`src/rtl/rotator_sequencer.sv`:
```
// Sequencer for the time-multiplexed complex rotator of one radix-2 SDF FFT stage.
// The input stream interleaves a real word and an imag word per complex sample.
// This block tracks the word phase and the sample index within the frame.
// It also drives the rotator sw select.
// It issues the twiddle-ROM address/enable one cycle ahead of use.
// It flags which rotator output words are valid results.
module rotator_sequencer #(
  parameter int N_FFT  = 16,
  parameter int STAGE  = 0,
  parameter int ADDR_W = $clog2(N_FFT) - 1
) (
  input  logic              clk,
  input  logic              rst_n,
  input  logic              in_valid,
  input  logic              in_first,
  output logic              sw,
  output logic              tw_en,
  output logic [ADDR_W-1:0] tw_addr,
  output logic              out_valid,
  output logic              out_is_im,
  output logic              frame_done,
  output logic              err_proto,
  output logic              err_sync
);

  localparam int N_W   = $clog2(N_FFT);
  localparam int BLK_L = N_FFT >> STAGE;

  // Masks and limits for the sample-index arithmetic.
  localparam logic [N_W-1:0] L_MASK = N_W'(BLK_L - 1);
  localparam logic [N_W-1:0] HALF_L = N_W'(BLK_L / 2);
  localparam logic [N_W-1:0] N_LAST = N_W'(N_FFT - 1);

  logic           phase;    // 0: real word expected, 1: imag word expected
  logic [N_W-1:0] n;        // sample index within the frame
  logic           im_pend;  // imag result appears on dout this cycle

  logic           accept_first;
  logic           accept_re;
  logic           accept_im;
  logic [N_W-1:0] n_eff;
  logic [N_W-1:0] j;
  logic [N_W-1:0] rel;
  logic [N_W-1:0] rot;

  // An in_first word always restarts at sample 0 as a real word.
  // This holds even if an imag word was expected.
  assign accept_first = in_valid & in_first;
  assign accept_re    = in_valid & (~phase | in_first);
  assign accept_im    = in_valid & phase & ~in_first;

  assign sw        = phase;
  assign tw_en     = accept_re;
  assign out_valid = accept_im | im_pend;
  assign out_is_im = im_pend;

  // Twiddle index for the sample being started.
  // The first half of each block uses W^0; the second half steps by 2^STAGE.
  // NOTE: every combinationally assigned signal gets a default first so no latch is inferred.
  always_comb begin
    n_eff   = accept_first ? '0 : n;
    j       = n_eff & L_MASK;
    rel     = j - HALF_L;
    rot     = rel << STAGE;
    tw_addr = '0;
    if (j >= HALF_L) begin
      tw_addr = rot[ADDR_W-1:0];
    end
  end

  // Word phase, sample index, result-valid pipeline and sticky error flags.
  // NOTE: state registers use non-blocking assignments so every register samples pre-edge values.
  always_ff @(posedge clk or negedge rst_n) begin
    if (!rst_n) begin
      phase      <= 1'b0;
      n          <= '0;
      im_pend    <= 1'b0;
      frame_done <= 1'b0;
      err_proto  <= 1'b0;
      err_sync   <= 1'b0;
    end else begin
      im_pend    <= accept_im;
      frame_done <= accept_im && (n == N_LAST);
      if (accept_first) begin
        if ((n != '0) || phase) begin
          err_sync <= 1'b1;
        end
        n     <= '0;
        phase <= 1'b1;
      end else if (in_valid) begin
        if (phase) begin
          phase <= 1'b0;
          n     <= n + 1'b1;
        end else begin
          phase <= 1'b1;
        end
      end else if (phase) begin
        // The imag word went missing; drop the sample and expect a real word next.
        err_proto <= 1'b1;
        phase     <= 1'b0;
      end
    end
  end

endmodule

```
`config.mk`:
```
export PLATFORM = asap7
export DESIGN_NAME = rotator_sequencer
export DESIGN_NICKNAME = d
export VERILOG_FILES = /design/src/rtl/rotator_sequencer.sv
export SDC_FILE = /design/constraint.sdc
export NUM_CORES = 1
export LEC_CHECK = 0
export ABC_AREA = 1
export BUFFER_PORTS_ARGS = -buffer_cell BUFx2_ASAP7_75t_R
export CAP_MARGIN = 25
export CORE_AREA = 1 1 5.1 5.3
export CORNER = BC
export DETAILED_ROUTE_END_ITERATION = 10
export DIE_AREA = 0 0 6.1 6.3
export GPL_TIMING_DRIVEN = 0
export PLACE_DENSITY = 0.78
export SYNTH_ARGS = -nofsm -noshare
export SYNTH_HDL_FRONTEND = slang
export SYNTH_SLANG_ARGS = --single-unit
```
`constraint.sdc`:
```
# times in ps, capacitances in fF
create_clock -name clk -period 270 [get_ports clk]
set_clock_uncertainty 10 [all_clocks]
set_input_delay 54 -clock clk [delete_from_list [all_inputs] [get_ports clk]]
set_output_delay 54 -clock clk [all_outputs]
set_load 5 [all_outputs]
```
* After elaboration in Yosys (flattened, before gate mapping) *
Index checks and enable logic that the tools add are counted.

operators by class
  mux-type cells = 8
  reduce and logical (&&, ||, !) cells = 8
  add/sub/neg operators = 2
  bitwise gates (word level) = 10
  $lt $le $gt $ge = 1
  equality and inequality tests = 1

operators with widths
  cell                   number
  $mux W4                4
  $add A4 B1 Y4 const B  1
  $and A1 B1 Y1          4
  $eq A4 B4 Y1 const B   1
  $ge A4 B4 Y1 const B   1
  $not A1 Y1             4
  $reduce_and A2 Y1      2
  $reduce_bool A2 Y1     2
  $reduce_bool A4 Y1     1
  $mux W1                3
  $mux W3                1
  $reduce_and A3 Y1      1
  $sub A3 B1 Y3 const B  1
  $or A1 B1 Y1           2
  $logic_and A1 B1 Y1    1
  $logic_or A1 B1 Y1     1

storage, ports and cells
  register bits = 9
  input bits = 4
  logic and storage cells = 36
  output and inout bits = 10

* Longest topological paths before layout *
Gate-level depths: netlist (run 1).

  depth after elaboration = 4
  mapped depth = 4
  gate-level depth less buffers = 4

* Worst setup path after synthesis (run 1) *
OpenSTA, ideal clock, no wires.

  path type = input -> output
  start = input port in_first
  end = output port tw_en
  data required time = 206.0 ps
  buffers on the path = 0
  setup slack = 91.1 ps
  cell stages on the path = 3
  data arrival time = 114.9 ps
  cell sequence = NAND2x1 INVx1 AO21x1

on the way
  word-level cells in the longest chain between the ends = 2

RTL lines
  what                line  RTL
  start: declaration  15    input logic in_first,
  $or A1 B1 Y1        49    assign accept_re = in_valid & (~phase | in_first);
  $and A1 B1 Y1       49
  end: declaration    17    output logic tw_en,

Every way passes these cells.

* Final worst setup path (run 1) *
Ends and elaborated chain as after synthesis.

==> flow_summary.json, run 1 <==
{
  "clock_latency_ps": 28,
  "clockBufferDepth": 2,
  "drive_above_1_share_pct": 33.8,
  "status": "finished clean",
  "m2_usage_pct": 9.38,
  "p_per_area_nw_per_um2": 12100,
  "synth_area_sq_um": 7.68,
  "drt_wl_total_um": 125,
  "stdcell_area_sq_um": 10.1,
  "die_x_um": 6.10,
  "synth.avg_cell_area_sq_um": 0.140,
  "synth.distinct_cells": 18,
  "fin_setup_tns_ps": 0,
  "area_growth_pct": 32.1,
  "regArea_sq_um": 3.41,
  "fillers": 92,
  "dp.cells": 106,
  "critical_path_class": "input port to output port",
  "clk_pin_slew_ps": 13,
  "initial_core_util_pct": 46.8,
  "worstPathMaxFanout": 6,
  "io_pins": 14,
  "use_m3_pct": 7.89,
  "root_buffer": "BUFx2",
  "min_period_ps": 217,
  "fin_util_pct": 61.9,
  "final_cell_mix": "17 x BUFx2, 9 x INVx1, 9 x DFFASRHQNx1, 9 x TIEHIx1, 8 x NAND2x1",
  "hp-class": "input port to asynchronous set/reset pin",
  "ys_warn_count": 1,
  "hold_viol_final": 0,
  "seq_area_frac_synth_pct": 44.4,
  "port-buffer-count": 13,
  "p_leak_uw": 0.00476,
  "grt_use_m4_pct": 1.49,
  "n_antenna_cell": 0,
  "rows": 15,
  "synth_cells": 55,
  "dp_slack_ps": 53.8,
  "drv_cap": 0,
  "postCtsSetupBuffers": 0,
  "max_slew_margin_pct": 86.2,
  "reg2reg_slack_ps": 129,
  "finalSetupViolCount": 0,
  "grt_pass1_vias": 500,
  "yosys_register_bits": 9,
  "cts.sinks": 9,
  "drt_first_pass_iters": 2,
  "drc_errors": 0,
  "ant_nets": 0,
  "final_common_cell": "BUFx2",
  "timing.final.crit_share_pct": 80.2,
  "grt_first_pass_wirelength_um": 211,
  "final_cells": 110,
  "via_count": 533,
  "numCtsBuffers": 3,
  "grt_use_total_pct": 4.52,
  "ir_drop_v": 0.00292,
  "cp-start-kind": "input port",
  "end_kind": "output port",
  "arrival_ps": 153,
  "grt_max_degree": 10,
  "required_ps": 206,
  "ctsResizeCount": 0,
  "wl_per_cell_um": 1.14,
  "core_area_sq_um": 16.4,
  "fmax_mhz": 4620,
  "die_h_um": 6.30,
  "busiest_layer": "M2",
  "cts_tree": "done",
  "place_hpwl_um": 106,
  "grt_overflow": 0,
  "place.gp.congestion": 0.475,
  "fin_ws_ps": 53.4,
  "htreeDepth": 1,
  "drtIter0Drc": 4,
  "rsz0062_at_grt": "no",
  "worstMarginPinSlew_ps": 44.0,
  "place_area_sq_um": 9.86,
  "dieArea_sq_um": 38.4,
  "hold_buffers": 0,
  "slew_viol_final": 0,
  "multi_input_area_sq_um": 3.43,
  "layout.nets": 85,
  "vias_per_cell": 4.85
}
-- state kept, by name, summed over array words and instances (netlist names) --
name and cells:
err_sync 1, err_proto 1, sw 1, frame_done 1, out_is_im 1, n 4
-- cell type report --
cell class	count	share of cell area [%]
buffer	1	1.44
timing repair buffer	13	9.34
sequential	9	33.6
clock buffer	4	2.87
inverter	13	6.47
tap	30	8.62
multi-input combinational	31	33.8
tie	9	3.88
-- Yosys cell counts --
library cell  n  area share [%]
OAI21x1       5             7.6
BUFx6f        1             1.9
INVx1         9             5.1
NOR3x1        1             2.1
INVx3         2             1.9
AND2x2        1             1.1
AO21x1        4             4.6
XOR2x2        1             2.1
AND3x1        5             5.7
NAND2x2       1             1.9
DFFASRHQNx1   9              44
TIEHIx1       1            0.57
AO21x2        1             1.3
INVx2         2             1.5
NAND3x1       2             4.2
NOR2x1        1             1.1
NOR3x2        1             3.8
NAND2x1       8             9.1
-- cells by family after synthesis --
logic type	count (synthesis)	share of synthesized area, %
xor gates and xnor gates	1	2.09
buffers and inverters	14	10.4
other	1	0.569
DFF	9	44.4
AOI/OAI and AO/OA	10	13.5
and+or+nand+nor	20	29.0
-- final timing paths --
path                                      start              endpoint  cells after the start
max                                    in_first                 tw_en                      5
min                                       rst_n      n[1]$_DFFE_PN0P_                      1
max in group asynchronous                 rst_n          sw$_DFF_PN0_                      1
max reg2reg                    n[1]$_DFFE_PN0P_      n[2]$_DFFE_PN0P_                      4
min reg2reg                err_sync$_DFFE_PN0P_  err_sync$_DFFE_PN0P_                      1
min in group clk           err_sync$_DFFE_PN0P_  err_sync$_DFFE_PN0P_                      1
-- where the power goes --
| group | internal [uW] | total, uW | leakage, uW | switching [uW] |
|---|---|---|---|---|
| registers | 41.2 | 47.5 | 0.00101 | 6.25 |
| clock network | 19.6 | 36.8 | 0.000174 | 17.2 |
| logic | 14.4 | 38.2 | 0.00357 | 23.9 |
| total | 75.2 | 122 | 0.00476 | 47.3 |
-- routing by layer --
| metal | routed length [um] | vias up |
|---|---|---|
| M5 | 11 | 0 |
| M3 | 56 | 34 |
| M1 | - | 208 |
| M6 | 0 | 0 |
| M4 | 10 | 11 |
| M2 | 47 | 280 |
| M7 | 0 | - |
-- critical path, stage by stage --
cell	delay (ps)
BUFx2	16
NAND2x1	24
INVx1	16
AO21x1	20
BUFx2	20
-- per-stage QoR --
stage	hold WS [ps]	power (uW)
after global routing	13.3	126
final	12.4	122
after global placement	27.2	86.1
after CTS	13.0	123
after detailed placement	27.4	86.6
after floorplan	25.9	79.6
(Power assumes the default switching activity.)
==> inputs of run 2 (changes only) <==
==> constraint.sdc (replaced) <==
# times in ps, capacitances in fF
create_clock -name clk -period 200 [get_ports clk]
set_clock_uncertainty 10 [all_clocks]
set_input_delay 40 -clock clk [delete_from_list [all_inputs] [get_ports clk]]
set_output_delay 40 -clock clk [all_outputs]
set_load 5 [all_outputs]
==> flow_summary.json, run 2 (synthesis results as in run 1) <==
{
  "largest_reg_flops": 4,
  "required_ps": 150,
  "max_slew_margin_pct": 86.2,
  "wl_per_cell_um": 1.13,
  "final_common_cell": "BUFx2",
  "stdcell_area_sq_um": 10.2,
  "htreeDepth": 1,
  "worstSetupEndpoint": "tw_addr[0]",
  "drt_wl_total_um": 125,
  "port-buffer-count": 13,
  "clk_pin_slew_ps": 13,
  "rr_endpoint": "n[2]$_DFFE_PN0P_",
  "arrival_ps": 146,
  "cts.sinks": 9,
  "hold_viol_final": 0,
  "vias_per_cell": 4.82,
  "drt_first_pass_iters": 2,
  "place.gp.congestion": 0.475,
  "slowest_stage": "DFFASRHQNx1",
  "clock_latency_ps": 28,
  "layout.nets": 86,
  "fmax_mhz": 5110,
  "slew_viol_final": 0,
  "critical_path_class": "register to output port",
  "ant_nets": 0,
  "worstPathCellList": "INVx2 > AND3x1 > BUFx2",
  "place_hpwl_um": 106,
  "grt_overflow": 0,
  "ctsResizeCount": 0,
  "cp-start-kind": "register",
  "p_per_area_nw_per_um2": 16200,
  "drc_errors": 0,
  "drive_above_1_share_pct": 34.6,
  "status": "finished clean",
  "worstMarginPinSlew_ps": 44.0,
  "clockBufferDepth": 2,
  "r2r_start": "n[1]$_DFFE_PN0P_",
  "min_period_ps": 196,
  "numCtsBuffers": 3,
  "via_count": 535,
  "grt_use_total_pct": 4.52,
  "drv_cap": 0,
  "n_antenna_cell": 0,
  "final_cell_mix": "18 x BUFx2, 9 x INVx1, 9 x DFFASRHQNx1, 9 x TIEHIx1, 8 x NAND2x1",
  "cp-startpoint": "n[0]$_DFFE_PN0P_",
  "io_pins": 14,
  "die_h_um": 6.30,
  "rows": 15,
  "hp-class": "input port to asynchronous set/reset pin",
  "regMostFlops": "n",
  "fillers": 92,
  "ir_drop_v": 0.00394,
  "hold_buffers": 1,
  "finalSetupViolCount": 0,
  "fin_setup_tns_ps": 0,
  "postCtsSetupBuffers": 0,
  "end_kind": "output port",
  "core_area_sq_um": 16.4,
  "total_power_uw": 166,
  "fin_util_pct": 62.3,
  "dieArea_sq_um": 38.4,
  "die_x_um": 6.10,
  "r2r.worst_path.cells": 4,
  "place_area_sq_um": 9.86,
  "worstPathMaxFanout": 4,
  "cts_tree": "done",
  "slowest_delay_ps": 58,
  "grt_first_pass_wirelength_um": 212,
  "timing.final.crit_share_pct": 97.9,
  "grt_pass1_vias": 503,
  "root_buffer": "BUFx2",
  "initial_core_util_pct": 46.8,
  "drtIter0Drc": 4,
  "rsz0062_at_grt": "no",
  "p_leak_uw": 0.00480,
  "area_growth_pct": 33.0,
  "grt_max_degree": 10,
  "reg2reg_slack_ps": 59
}
run 2: cell count changes in the layout (fill, tap and decap cells not counted), sizes merged:
cell and change:
BUF +1
run 2: per-stage QoR:
step,hold WS (ps),instances,setup WS (ps)
floorplan,13.1,63,47.2
global route,10.9,111,1.01
CTS,10.5,111,4.34
global placement,27.2,106,12.0
detailed placement,27.4,106,11.8
finish,9.84,111,4.27
run 2: layout make-up:
type | count | area (sq um) | share of cell area [%]
Buffer | 1 | 0.146 | 1.43
Clock buffer | 4 | 0.292 | 2.85
Inverter | 13 | 0.656 | 6.42
Multi-Input combinational cell | 31 | 3.43 | 33.5
Sequential cell | 9 | 3.41 | 33.4
Tap cell | 30 | 0.875 | 8.56
Tie cell | 9 | 0.394 | 3.85
Timing Repair Buffer | 14 | 1.02 | 9.99
run 2: worst max-delay path, delay by kind of cell, from the launching register on:
family,cells,cell delay (ps)
buffers and inverters,2,39
flip-flops,1,58
AND/OR/NAND/NOR,1,19
run 2: layer usage:
layer | GRT usage [%] | part of all wire (%) | wire, um
M5 | 3.70 | 8.8 | 11
M3 | 7.89 | 45 | 56
M7 | 0 | 0 | 0
M2 | 9.28 | 37 | 46
M4 | 1.61 | 8.8 | 11
M6 | 0 | 0 | 0
run 2: worst min path at each step:
stage                               from                    end  slack [ps]  cells past startpoint
finish                             rst_n       n[1]$_DFFE_PN0P_          10                      2
global route                       rst_n   frame_done$_DFF_PN0_          11                      2
CTS                                rst_n       n[3]$_DFFE_PN0P_          11                      2
detailed placement  err_sync$_DFFE_PN0P_   err_sync$_DFFE_PN0P_          27                      1
global placement    err_sync$_DFFE_PN0P_   err_sync$_DFFE_PN0P_          27                      1
floorplan                          rst_n  err_proto$_DFFE_PN0P_          13                      0
run 2: report_power, final:
part | switching [uW] | total, uW | leakage, uW | internal [uW]
Clock | 23.2 | 49.6 | 0.000174 | 26.4
Sequential | 8.43 | 64.1 | 0.00101 | 55.6
Combinational | 32.3 | 52.0 | 0.00362 | 19.7
Total | 63.9 | 166 | 0.00480 | 102
